### src/rtl/ascii_input_control.sv
// ascii_input_control
// Collects ASCII characters from board switches, one per debounced KEY press,
// packs up to four of them into a word (first character in the MSB byte,
// unused bytes are spaces) and hands the word to the CPU with a valid flag.
//
// state   | meaning
// --------+---------------------------------------------------------------
// COLLECT | accepting characters; enter appends, send/fill completes word
// READY   | word frozen and valid; only a CPU read releases it
module ascii_input_control #(
    parameter int ASCII_LEN       = 8,
    parameter int DEBOUNCE_CYCLES = 500000
) (
    input  logic                   clk,
    input  logic                   rst_n,
    input  logic [ASCII_LEN-1:0]   SW,
    input  logic                   KEY_enter,
    input  logic                   KEY_send,
    input  logic                   KEY_clear,
    input  logic                   rd_en,
    output logic [4*ASCII_LEN-1:0] bytes_4,
    output logic                   valid,
    output logic [2:0]             count,
    output logic                   overflow
);

    localparam int                     CNT_W    = $clog2(DEBOUNCE_CYCLES);
    localparam logic [CNT_W-1:0]       CNT_LAST = CNT_W'(DEBOUNCE_CYCLES - 1);
    localparam logic [ASCII_LEN-1:0]   SPACE    = ASCII_LEN'(32);
    localparam logic [4*ASCII_LEN-1:0] BLANK    = {4{SPACE}};

    typedef enum logic {COLLECT, READY} state_t;

    // key index: 0 = enter, 1 = send, 2 = clear
    logic [2:0]           key_raw;
    logic [2:0]           key_meta;
    logic [2:0]           key_sync;
    logic [2:0]           key_db;
    logic [2:0]           key_armed;
    logic [2:0]           key_press;
    logic [CNT_W-1:0]     db_cnt [3];
    logic [ASCII_LEN-1:0] sw_meta;
    logic [ASCII_LEN-1:0] sw_sync;

    state_t                 state, state_nxt;
    logic [4*ASCII_LEN-1:0] bytes_nxt;
    logic                   valid_nxt;
    logic [2:0]             count_nxt;
    logic                   overflow_nxt;

    assign key_raw = {KEY_clear, KEY_send, KEY_enter};

    // Two-flop synchronisers for the keys and the switch bus. Keys come out
    // of reset reading "pressed" so a button held through reset is never
    // armed until it has actually been seen released.
    always_ff @(posedge clk or negedge rst_n) begin
        if (!rst_n) begin
            key_meta <= '0;
            key_sync <= '0;
            sw_meta  <= '0;
            sw_sync  <= '0;
        end else begin
            key_meta <= key_raw;
            key_sync <= key_meta;
            sw_meta  <= SW;
            sw_sync  <= sw_meta;
        end
    end

    // Per-key debounce: level flips after DEBOUNCE_CYCLES consecutive
    // differing samples; a press pulse fires only on an armed 1->0 flip.
    always_ff @(posedge clk or negedge rst_n) begin
        if (!rst_n) begin
            for (int i = 0; i < 3; i++) begin
                db_cnt[i] <= '0;
            end
            key_db    <= '1;
            key_armed <= '0;
            key_press <= '0;
        end else begin
            for (int i = 0; i < 3; i++) begin
                key_press[i] <= 1'b0;
                if (key_sync[i] != key_db[i]) begin
                    if (db_cnt[i] == CNT_LAST) begin
                        key_db[i]    <= key_sync[i];
                        db_cnt[i]    <= '0;
                        key_press[i] <= key_db[i] & ~key_sync[i] & key_armed[i];
                    end else begin
                        db_cnt[i] <= db_cnt[i] + CNT_W'(1);
                    end
                end else begin
                    db_cnt[i] <= '0;
                end
                key_armed[i] <= key_armed[i] | key_sync[i];
            end
        end
    end

    // Word-assembly state register and registered outputs.
    always_ff @(posedge clk or negedge rst_n) begin
        if (!rst_n) begin
            state    <= COLLECT;
            bytes_4  <= BLANK;
            valid    <= 1'b0;
            count    <= '0;
            overflow <= 1'b0;
        end else begin
            state    <= state_nxt;
            bytes_4  <= bytes_nxt;
            valid    <= valid_nxt;
            count    <= count_nxt;
            overflow <= overflow_nxt;
        end
    end

    // Next-state and output logic; priority rd_en > clear > enter > send.
    always_comb begin
        state_nxt    = state;
        bytes_nxt    = bytes_4;
        valid_nxt    = valid;
        count_nxt    = count;
        overflow_nxt = overflow;
        case (state)
            COLLECT: begin
                if (key_press[2]) begin
                    bytes_nxt    = BLANK;
                    count_nxt    = '0;
                    overflow_nxt = 1'b0;
                end else if (key_press[0]) begin
                    if (count < 3'd4) begin
                        bytes_nxt[(3 - int'(count)) * ASCII_LEN +: ASCII_LEN] = sw_sync;
                        count_nxt = count + 3'd1;
                        if (count == 3'd3) begin
                            state_nxt = READY;
                            valid_nxt = 1'b1;
                        end
                    end
                end else if (key_press[1] && count != 3'd0) begin
                    state_nxt = READY;
                    valid_nxt = 1'b1;
                end
            end
            READY: begin
                if (rd_en) begin
                    state_nxt = COLLECT;
                    valid_nxt = 1'b0;
                    bytes_nxt = BLANK;
                    count_nxt = '0;
                end else if (key_press[0] && !key_press[2]) begin
                    // clear is ignored here but still outranks a same-cycle enter
                    overflow_nxt = 1'b1;
                end
            end
            default: begin
                state_nxt = COLLECT;
            end
        endcase
    end

endmodule

### config.mk
export PLATFORM = asap7
export DESIGN_NAME = ascii_input_control
export DESIGN_NICKNAME = d
export VERILOG_FILES = /design/src/rtl/ascii_input_control.sv
export SDC_FILE = /design/constraint.sdc
export NUM_CORES = 1
export LEC_CHECK = 0
export BUFFER_PORTS_ARGS = -buffer_cell BUFx2_ASAP7_75t_R
export CAP_MARGIN = 20
export CORE_ASPECT_RATIO = 1.75
export CORE_MARGIN = 1.2
export CORE_UTILIZATION = 59
export CORNER = TC
export CTS_BUF_LIST = BUFx16f_ASAP7_75t_R
export DETAILED_ROUTE_END_ITERATION = 7
export MAX_ROUTING_LAYER = M5
export PLACE_DENSITY = 0.81
export SLEW_MARGIN = 30
export SYNTH_ARGS = -nofsm -noshare
export SYNTH_HDL_FRONTEND = slang
export SYNTH_SLANG_ARGS = --single-unit
### constraint.sdc
# times in ps, capacitances in fF
create_clock -name clk -period 460 [get_ports clk]
set_input_delay 46 -clock clk [delete_from_list [all_inputs] [get_ports clk]]
set_output_delay 46 -clock clk [all_outputs]
set_load 10 [all_outputs]
* Yosys cells after proc, flatten, opt, wreduce, memory -nomap -nowiden
Index checks and enable logic that the tools add are counted.
** Cells by class
- Bitwise operators :: 13
- Reductions and logical operators :: 10
- Muxes and demuxes :: 41
- Add/subtract/negate cells :: 6
- $lt $le $gt $ge :: 1
- Shift-type cells :: 2
- Equal/unequal tests :: 17
** Operators with widths (count)
- $mux 32 :: 4
- $mux 19 :: 6
- $pmux 32 s2 :: 1
- $add 19x1->19 const B :: 3
- $eq 19x19->1 const B :: 3
- $neg 7->33 :: 1
- $shift 8x33->32 const A :: 1
- $shiftx 8x33->32 :: 1
- $bwmux 32 :: 1
- $mux 1 :: 21
- $ne 3x3->1 const B :: 5
- $mux 3 :: 4
- $ne 2x2->1 const B :: 4
- $and 1x1->1 :: 6
- $pmux 1 s2 :: 3
- $pmux 3 s2 :: 1
- $reduce_and 2->1 :: 3
- $reduce_and 3->1 :: 2
- $reduce_and 5->1 :: 1
- $not 1->1 :: 4
- $sub 2x3->4 const A :: 1
- $add 3x1->3 const B :: 1
- $eq 3x2->1 const B :: 1
- $lt 3x3->1 const B :: 1
- other kinds (6) :: 11
** Word-level totals
- Input port bits :: 14
- Register bits after elaboration :: 126
- Output and inout bits :: 37
- Logic and storage cells :: 107

* Logic depth before layout (Yosys ltp)
Gate-level depths: netlist (run 1).
- Depth in word-level cells :: 8
- Mapped depth :: 6
- Mapped depth without buffers :: 4

* Worst setup path before layout (run 1)
Ideal clock, no wire load.
- Path kind :: reg-to-reg
- Start point :: register db_cnt[19] in the netlist's numbering
- End point :: register db_cnt[32] in the netlist's numbering
- Path slack :: 167.1 ps
- Data required time :: 439.2 ps
- Library setup time :: 20.8 ps
- Cell stages (with the launch flop) :: 7
- Data arrival time :: 272.0 ps
- Buffers on the path :: 2
- Period minus slack after synthesis :: 292.9 ps
- Path through :: DFFASRHQNx1 OR5x1 BUFx3 OR4x1 BUFx3 XOR2x2 AND3x1
** Between the ends
- Word-level cells in the longest chain between the ends :: 3
- Elaborated cells on any way between the ends :: 4
- Those cells by class :: add/sub: 1; eq/ne: 1; mux: 2
** RTL lines
- from (decl) :: RTL line 41 : logic [CNT_W-1:0] db_cnt [3];
- from (signal, indexed assignment) :: RTL line 89 : db_cnt[i] <= db_cnt[i] + CNT_W'(1);
- $add 19x1->19 or $eq 19x19->1 (tied branches) :: RTL line 89, 84
- $mux 19 * :: RTL line 84 : if (db_cnt[i] == CNT_LAST) begin
- $mux 19 * :: RTL line 83 : if (key_sync[i] != key_db[i]) begin
Every way passes the cells marked *; elsewhere a longest branch is shown, timed or not.
A chain may end at the register's enable or synchronous reset.

* Final worst setup path (run 1)
Ends and elaborated chain as after synthesis.

==> results of run 1 <==
==> worst max path at each step <==
stage,endpoint,from,depth (start not counted)
after floorplan,db_cnt[32],db_cnt[19],6
after detailed placement,db_cnt[32],db_cnt[19],4
after global placement,db_cnt[32],db_cnt[19],4
after CTS,db_cnt[32],db_cnt[19],4
final,db_cnt[32],db_cnt[19],4
after global routing,db_cnt[32],db_cnt[19],4
==> state kept, by name, indices dropped and copies added (netlist names) <==
register   count
key_sync       3
key_armed      3
sw_sync        8
overflow       1
key_db         3
db_cnt        57
key_meta       3
count          3
bytes_4       32
state          1
sw_meta        8
valid          1
key_press      3
==> synthesized netlist by cell type <==
cell type | n | area (µm²)
BUFx2 | 17 | 1.239
INVx1 | 81 | 3.543
NAND2x1 | 36 | 3.149
OA211x2 | 10 | 1.166
BUFx3 | 4 | 0.3499
OAI21x1 | 22 | 2.566
OR4x1 | 25 | 2.552
NOR3x1 | 4 | 0.6415
OAI22x1 | 28 | 4.082
OA21x2 | 9 | 0.9185
AOI211x1 | 1 | 0.1750
XNOR2x2 | 2 | 0.3208
AOI21x1 | 5 | 0.5832
OR2x2 | 17 | 1.487
OR3x1 | 32 | 2.799
DFFASRHQNx1 | 126 | 47.76
AND5x1 | 3 | 0.3499
AO21x1 | 7 | 0.6124
AND4x1 | 19 | 1.939
NOR2x1 | 9 | 0.7873
AND2x2 | 7 | 0.6124
AO32x1 | 1 | 0.1166
TIEHIx1 | 1 | 0.04374
XOR2x2 | 9 | 1.443
OR5x1 | 11 | 1.283
AO31x2 | 5 | 1.166
AND3x1 | 40 | 3.499
==> critical path, cell delays in order (launching register included) <==
cell	delay (ps)
DFFASRHQNx1	78
OR5x1	82
OR4x1	79
XOR2x2	48
AND3x1	24
==> timing repair <==
action                                 CTS  global route
hold buffers                            11             2
endpoints found under the hold margin   11             7
gates resized for setup                  0             0
==> per-stage QoR <==
| stage | hold slack, ps | total power [mW] | cells | cell area [µm²] | setup slack (ps) |
|---|---|---|---|---|---|
| floorplan | 19.33 | 0.3000 | 656 | 90.66 | 167.1 |
| global placement | 46.79 | 0.3201 | 803 | 96.34 | 138.8 |
| detailed placement | 47.05 | 0.3214 | 803 | 96.34 | 132.7 |
| CTS | 2.274 | 0.7338 | 845 | 103.6 | 130.1 |
| global route | 5.104 | 0.7508 | 849 | 104.4 | 118.5 |
| finish | 6.532 | 0.7331 | 849 | 104.4 | 127.7 |
==> area by class of cell <==
class / instances / area [µm²]
flip-flops and latches: 126 / 47.76
fillers: 647 / 36.86
multi-input cells: 302 / 32.25
tie cells: 126 / 5.511
repair buffers: 67 / 5.482
clock buffers: 17 / 5.453
inverters: 81 / 3.543
well taps: 116 / 3.383
clock inverters: 14 / 0.9769
==> power by group <==
group	internal (mW)	switching, mW
Combinational	0.0225	0.0572
Clock	0.261	0.150
Sequential	0.230	0.0124
==> cell families (layout without fill, tap and decap cells) <==
group / after synthesis / after routing / synth area share (%)
AOI/OAI and AO/OA: 88 / 88 / 13.37
buffers and inverters: 102 / 179 / 6.024
xor gates and xnor gates: 11 / 11 / 2.071
other: 1 / 126 / 0.05134
and+or+nand+nor: 203 / 203 / 22.42
DFF: 126 / 126 / 56.07
==> metal layers <==
layer | share of wire, % | GRT usage, %
M5 | 3.2 | 2.659
M3 | 57 | 20.71
M6 | 0 | -
M7 | 0 | -
M4 | 7.7 | 2.496
M2 | 31 | 18.07
==> impl_metrics.tcl, run 1 <==
set metrics [dict create \
    outcome "completed" \
    path_clk_slew_ps 11 \
    grt_pass1_vias 5346 \
    min_to "sw_meta[4]" \
    drtAntennaViolNets 0 \
    gp_congestion 0.6524 \
    ys_types 27 \
    ys_warn_count 1 \
    critical_path_arrival_ps 369 \
    period_minus_slack_ps 332.3 \
    io_buffers 50 \
    h-tree-depth 4 \
    clkLatencyLatePin_ps 60 \
    postCtsSetupRepairBufs 0 \
    synth_cells 531 \
    hold_viol 0 \
    synth.yosys.seq_area_share_pct 56.07 \
    drc 0 \
    ys_ff_latch 126 \
    syn_to_final_growth_pct 22.51 \
    cts_made_buffers 17 \
    r2r_slack_ps 128 \
    diodes 0 \
    setup-tns-final_ps 0 \
    vias 5680 \
    hold_path.startpoint "SW[4]" \
    root_buffer "BUFx16f" \
    grt_max_degree 66 \
    final_cell_mix "DFFASRHQNx1, TIEHIx1, INVx1, BUFx2, AND3x1" \
    worstMarginPinSlew_ps 133.8 \
    fin_nets 735 \
    grt_overflow_total 0 \
    grt.total_usage_pct 11.84 \
    core_area_um2 141.2 \
    m3_length_um 876 \
    p_per_area_mw_per_mm2 7025 \
    fin_util_pct 73.90 \
    skew_ps 7.590 \
    r2r_end "db_cnt[32]" \
    rr_startpoint "db_cnt[19]" \
    rsz0062_at_grt "false" \
    fmax_mhz 3010 \
    peakVddDrop_uv 5320 \
    drt_first_pass_iters 4 \
    num_io_pins 51 \
    setup_violations 0 \
    max_slew_margin_pct 58.18 \
    start_util_pct 60.32 \
    grt_pass1_wl_mm 2.558 \
    cp_max_fo 10 \
    drv_cap 0 \
    fin_crit_sh_pct 72.23 \
    holdPathStages 2 \
    die_x_um 11.48 \
    drtIter0Drc 129 \
    tritoncts "built" \
    r2r_cells 4 \
    cts_num_sinks 126 \
    critPathKind "register to register" \
    viasPerCell 6.690 \
    netlist_area_um2 85.19 \
    clockBufferDepth 2 \
    required_ps 496 \
    cp-end-kind "register" \
    dpl.hpwl_mm 1.099 \
    syn_area_per_cell_um2 0.1604 \
    start_kind "register" \
    leakage_nw 68.24 \
    die_y_um 18.30 \
    hold_class "input port to register" \
    drive_above_1_share_pct 21.28 \
    wl_mm 1.524 \
    dr_wl_m4_um 118 \
    m2_length_um 478 \
    dieArea_um2 210.1 \
    maxSlewViolCount 0 \
    rows 58 \
    wl_per_cell_um 1.795 \
]
(Power assumes the default switching activity.)
==> run 2, diff against run 1 <==
clock period = 320 ps   (was 460 ps; I/O delays follow)
==> run 2 against run 1 <==
Via count up 0.92%. Non-clock buffer count up 19. Die area unchanged. Combinational power up 47%. Final cell count up 2.4%. Worst setup slack worse by 110 ps. Critical path depth unchanged. Global-route usage up 0.21 points. Final area up 1.5%. Core utilization up 1.1 points.
==> impl_metrics.tcl, run 2 (synthesis results as in run 1) <==
set metrics [dict create \
    wl_mm 1.546 \
    final_cell_mix "DFFASRHQNx1, TIEHIx1, INVx1, BUFx2, AND3x1" \
    crit_buf_inv 0 \
    grt_max_degree 40 \
    cp-end-kind "register" \
    drtIter0Drc 194 \
    die_y_um 18.30 \
    dieArea_um2 210.1 \
    grt_pass1_vias 5518 \
    start_util_pct 60.32 \
    grt.total_usage_pct 12.05 \
    critical_path_arrival_ps 350 \
    clockBufferDepth 2 \
    peakVddDrop_uv 5254 \
    critPathMaxStageDelay_ps 78 \
    fmax_mhz 3330 \
    grt_pass1_wl_mm 2.618 \
    p_per_area_mw_per_mm2 10140 \
    nFillCells 638 \
    syn_to_final_growth_pct 24.30 \
    grt_overflow_total 0 \
    largest_register_ffs 57 \
    required_ps 370 \
    drive_above_1_share_pct 23.37 \
    skew_ps 9.339 \
    viasPerCell 6.596 \
    fin_crit_sh_pct 93.84 \
    cp_max_fo 8 \
    post_cts_resize_count 0 \
    start_kind "register" \
    pre_cts_slack_ps 26.82 \
    period_minus_slack_ps 300.3 \
    crit_start "db_cnt[0]" \
    critPathKind "register to register" \
    diodes 0 \
    crit_chain "OR5x1 -> OR5x1 -> OA21x2 -> OA211x2" \
    setup_violations 0 \
    cts_made_buffers 17 \
    outcome "completed" \
    cpMostUsedCell "OR5x1" \
    leakage_nw 70.14 \
    regMostFlops "db_cnt" \
    fin_area_um2 105.9 \
    drc 0 \
    drtAntennaViolNets 0 \
    wl_per_cell_um 1.779 \
    tritoncts "built" \
    worstMarginPinSlew_ps 134.4 \
    fin_nets 754 \
    clkLatencyLatePin_ps 62 \
    core_area_um2 141.2 \
    place_area_um2 97.37 \
    hold_viol 0 \
    crit_family "simple AND/OR/NAND/NOR gates" \
    fin_util_pct 74.98 \
    whs_ps 2.080 \
    vias 5732 \
    root_buffer "BUFx16f" \
    final_cells 869 \
    dpl.hpwl_mm 1.123 \
    finalPower_mw 1.073 \
    path_clk_slew_ps 11 \
    reg.largest.list "db_cnt (57), bytes_4 (32)" \
    drv_cap 0 \
    rsz0062_at_grt "false" \
    hold_class "input port to register" \
    hold_path.startpoint "rd_en" \
    drt_first_pass_iters 4 \
    cts_num_sinks 126 \
    max_slew_margin_pct 58.01 \
    die_x_um 11.48 \
    post-place-cells 814 \
    rr_startpoint "db_cnt[0]" \
    h-tree-depth 4 \
    maxSlewViolCount 0 \
    rows 58 \
    setup-tns-final_ps 0 \
    io_buffers 50 \
    setup_ws_ps 19.72 \
    num_io_pins 51 \
    slowest_stage "DFFASRHQNx1" \
    gp_congestion 0.6370 \
]
-- run 2: changes by cell type in the layout (fill, tap and decap cells not counted), sizes merged --
cell     change
BUF         +19
CKINVDC      +1
-- run 2: worst register-to-register path: stages, from the launching register on --
cell         delay, ps
DFFASRHQNx1         78
OR5x1               68
OR5x1               60
OA21x2              39
OA211x2             43
-- run 2: what timing repair did --
item,4_1_cts,5_1_grt
hold endpoints to repair,41,0
hold buffers,23,0
endpoints found under the setup margin,0,0
setup buffers,0,0
-- run 2: final cells by class --
type | count | area [µm²] | share of cell area, %
clock buffer | 17 | 5.453 | 5.149
clock inverter | 15 | 1.400 | 1.322
inverter | 81 | 3.543 | 3.346
multi-input combinational | 302 | 32.25 | 30.46
sequential | 126 | 47.76 | 45.11
tap | 116 | 3.383 | 3.194
tie | 126 | 5.511 | 5.204
timing repair buffer | 86 | 6.590 | 6.223
-- run 2: worst paths after layout --
check,to,slack (ps),cells past startpoint
max in group asynchronous,key_db[0],195,3
worst min-delay path,valid,2,3
worst max register to register,db_cnt[13],20,4
worst max-delay path,db_cnt[13],20,4
worst min register to register,sw_sync[2],44,1
min in group asynchronous,count[1],10,2
-- run 2: where the power goes --
group	internal [mW]	leakage, nW	switching, mW	total, mW
sequential	0.330	20.0	0.0166	0.347
combinational	0.0335	40.2	0.0836	0.117
clock	0.381	10.0	0.228	0.610
-- run 2: metal layers --
metal	wire length, µm	up-vias	GRT usage, %
M7	0	-	-
M6	0	0	-
M5	42	0	2.678
M4	121	46	2.327
M3	893	363	20.88
M2	487	3190	18.86
M1	-	2133	-
==> run 3, diff against run 2 <==
CTS_BUF_LIST = default   (was BUFx16f_ASAP7_75t_R)
==> run 3 against run 2 <==
First-iteration DRC count fell by 22%. Global-route usage up 0.18 points. Count of clock-buffer cells in the layout rose by 4. Sequential cell count stayed put. Highest routed layer unchanged. Hold slack improved by 1.4 ps. Worst setup slack better by 0.40 ps. Routed wire length rose by 2.1%. Maximum frequency is 0.13% higher. Critical path type unchanged. Final area up 0.30%. Core utilization up 0.23 points.
==> impl_metrics.tcl, run 3 (synthesis results as in run 1) <==
set metrics [dict create \
    dpl.hpwl_mm 1.123 \
    die_y_um 18.30 \
    wl_mm 1.578 \
    critical_path_arrival_ps 374 \
    cts_made_buffers 17 \
    worstMarginPinSlew_ps 130.9 \
    root_buffer "BUFx4" \
    clkLatencyLatePin_ps 83 \
    grt_use_m2_pct 19.33 \
    pre_cts_slack_ps 26.82 \
    rows 58 \
    final_cell_mix "DFFASRHQNx1, TIEHIx1, BUFx2, INVx1, AND3x1" \
    drive_above_1_share_pct 26.15 \
    setup-tns-final_ps 0 \
    cts_num_sinks 126 \
    place_area_um2 97.37 \
    fin_util_pct 75.21 \
    tritoncts "built" \
    nFillCells 652 \
    skew_ps 5.730 \
    busiest_layer "M3" \
    drtAntennaViolNets 0 \
    m3_usage_pct 20.88 \
    leakage_nw 69.06 \
    regMostFlops "db_cnt" \
    p_per_area_mw_per_mm2 8889 \
    die_x_um 11.48 \
    wl_per_cell_um 1.761 \
    start_kind "register" \
    r2r_slack_ps 20 \
    peakVddDrop_uv 3797 \
    maxSlewViolCount 0 \
    cp_max_fo 8 \
    fin_nets 781 \
    h-tree-depth 4 \
    fin_area_um2 106.2 \
    hold_class "input port to register" \
    hold_viol 0 \
    critPathKind "register to register" \
    fin_crit_sh_pct 93.71 \
    drv_cap 0 \
    grt_max_degree 37 \
    drc 0 \
    largest_register_ffs 57 \
    setup_violations 0 \
    drt_first_pass_iters 4 \
    grt_pass1_vias 5543 \
    io_buffers 50 \
    grt_pass1_wl_mm 2.643 \
    setup_ws_ps 20.12 \
    num_io_pins 51 \
    grt_overflow_total 0 \
    core_area_um2 141.2 \
    required_ps 394 \
    period_minus_slack_ps 299.9 \
    reg.largest.list "db_cnt (57), bytes_4 (32)" \
    clockBufferDepth 2 \
    vias 5860 \
    dieArea_um2 210.1 \
    start_util_pct 60.32 \
    rsz0062_at_grt "false" \
    grt.total_usage_pct 12.22 \
    fmax_mhz 3335 \
    max_slew_margin_pct 59.08 \
    diodes 0 \
    grt_use_m4_pct 2.252 \
    postCtsSetupRepairBufs 0 \
    gp_congestion 0.6370 \
    path_clk_slew_ps 15 \
    outcome "completed" \
    cp-end-kind "register" \
    viasPerCell 6.540 \
    syn_to_final_growth_pct 24.68 \
    drtIter0Drc 151 \
]
## run 3: changes by cell type in the layout (fill, tap and decap cells not counted)
cell | previous run | this run
INVx1 | 82 | 81
BUFx16f | 17 | 0
INVx2 | 3 | 0
BUFx10 | 1 | 19
BUFx8 | 0 | 1
BUFx4 | 0 | 1
BUFx2 | 72 | 100
## run 3: through the flow
stage          total power [mW]  hold WS [ps]  std cells
2_1_floorplan            0.4313         5.332        656
6_report                 0.9441         3.446        896
4_1_cts                  0.9447       0.03170        891
5_1_grt                  0.9689       0.03968        896
3_5_place_dp             0.4643         37.51        814
3_3_place_gp             0.4624         37.42        814
## run 3: what timing repair did
| action | CTS | global route |
|---|---|---|
| gates resized for setup | 0 | 0 |
| endpoints found under the hold margin | 48 | 5 |
| hold buffers | 45 | 5 |
## run 3: final timing paths
path                                   end  startpoint  depth (start not counted)
worst max-delay path            db_cnt[13]   db_cnt[0]                          4
worst min-delay path            sw_meta[2]       SW[2]                          4
worst max register to register  db_cnt[13]   db_cnt[0]                          4
worst min register to register  sw_sync[2]  sw_meta[2]                          1
max in group asynchronous       db_cnt[29]       rst_n                          5
min in group asynchronous       bytes_4[3]       rst_n                          5
## run 3: power by group
part | switching (mW) | internal (mW)
combinational | 0.0853 | 0.0376
clock | 0.202 | 0.274
sequential | 0.0167 | 0.329
total | 0.304 | 0.641
## run 3: cell type report
cell class / instances / area [µm²] / share of cell area [%]
clock buffers: 21 / 4.024 / 3.789
repair buffers: 113 / 8.558 / 8.058
clock inverters: 11 / 1.181 / 1.112
flip-flops and latches: 126 / 47.76 / 44.97
inverters: 81 / 3.543 / 3.336
tie cells: 126 / 5.511 / 5.189
well taps: 116 / 3.383 / 3.185
multi-input cells: 302 / 32.25 / 30.36
## run 3: routing by layer
| metal | up-vias | wire (µm) |
|---|---|---|
| M1 | 2187 | - |
| M2 | 3264 | 497 |
| M3 | 367 | 908 |
| M4 | 42 | 127 |
| M5 | 0 | 45 |
| M6 | 0 | 0 |
| M7 | - | 0 |
## run 3: critical path, cell delays in order, from the launching register on
cell         delay (ps)
DFFASRHQNx1          80
OR5x1                68
OR5x1                60
OA21x2               39
OA211x2              43
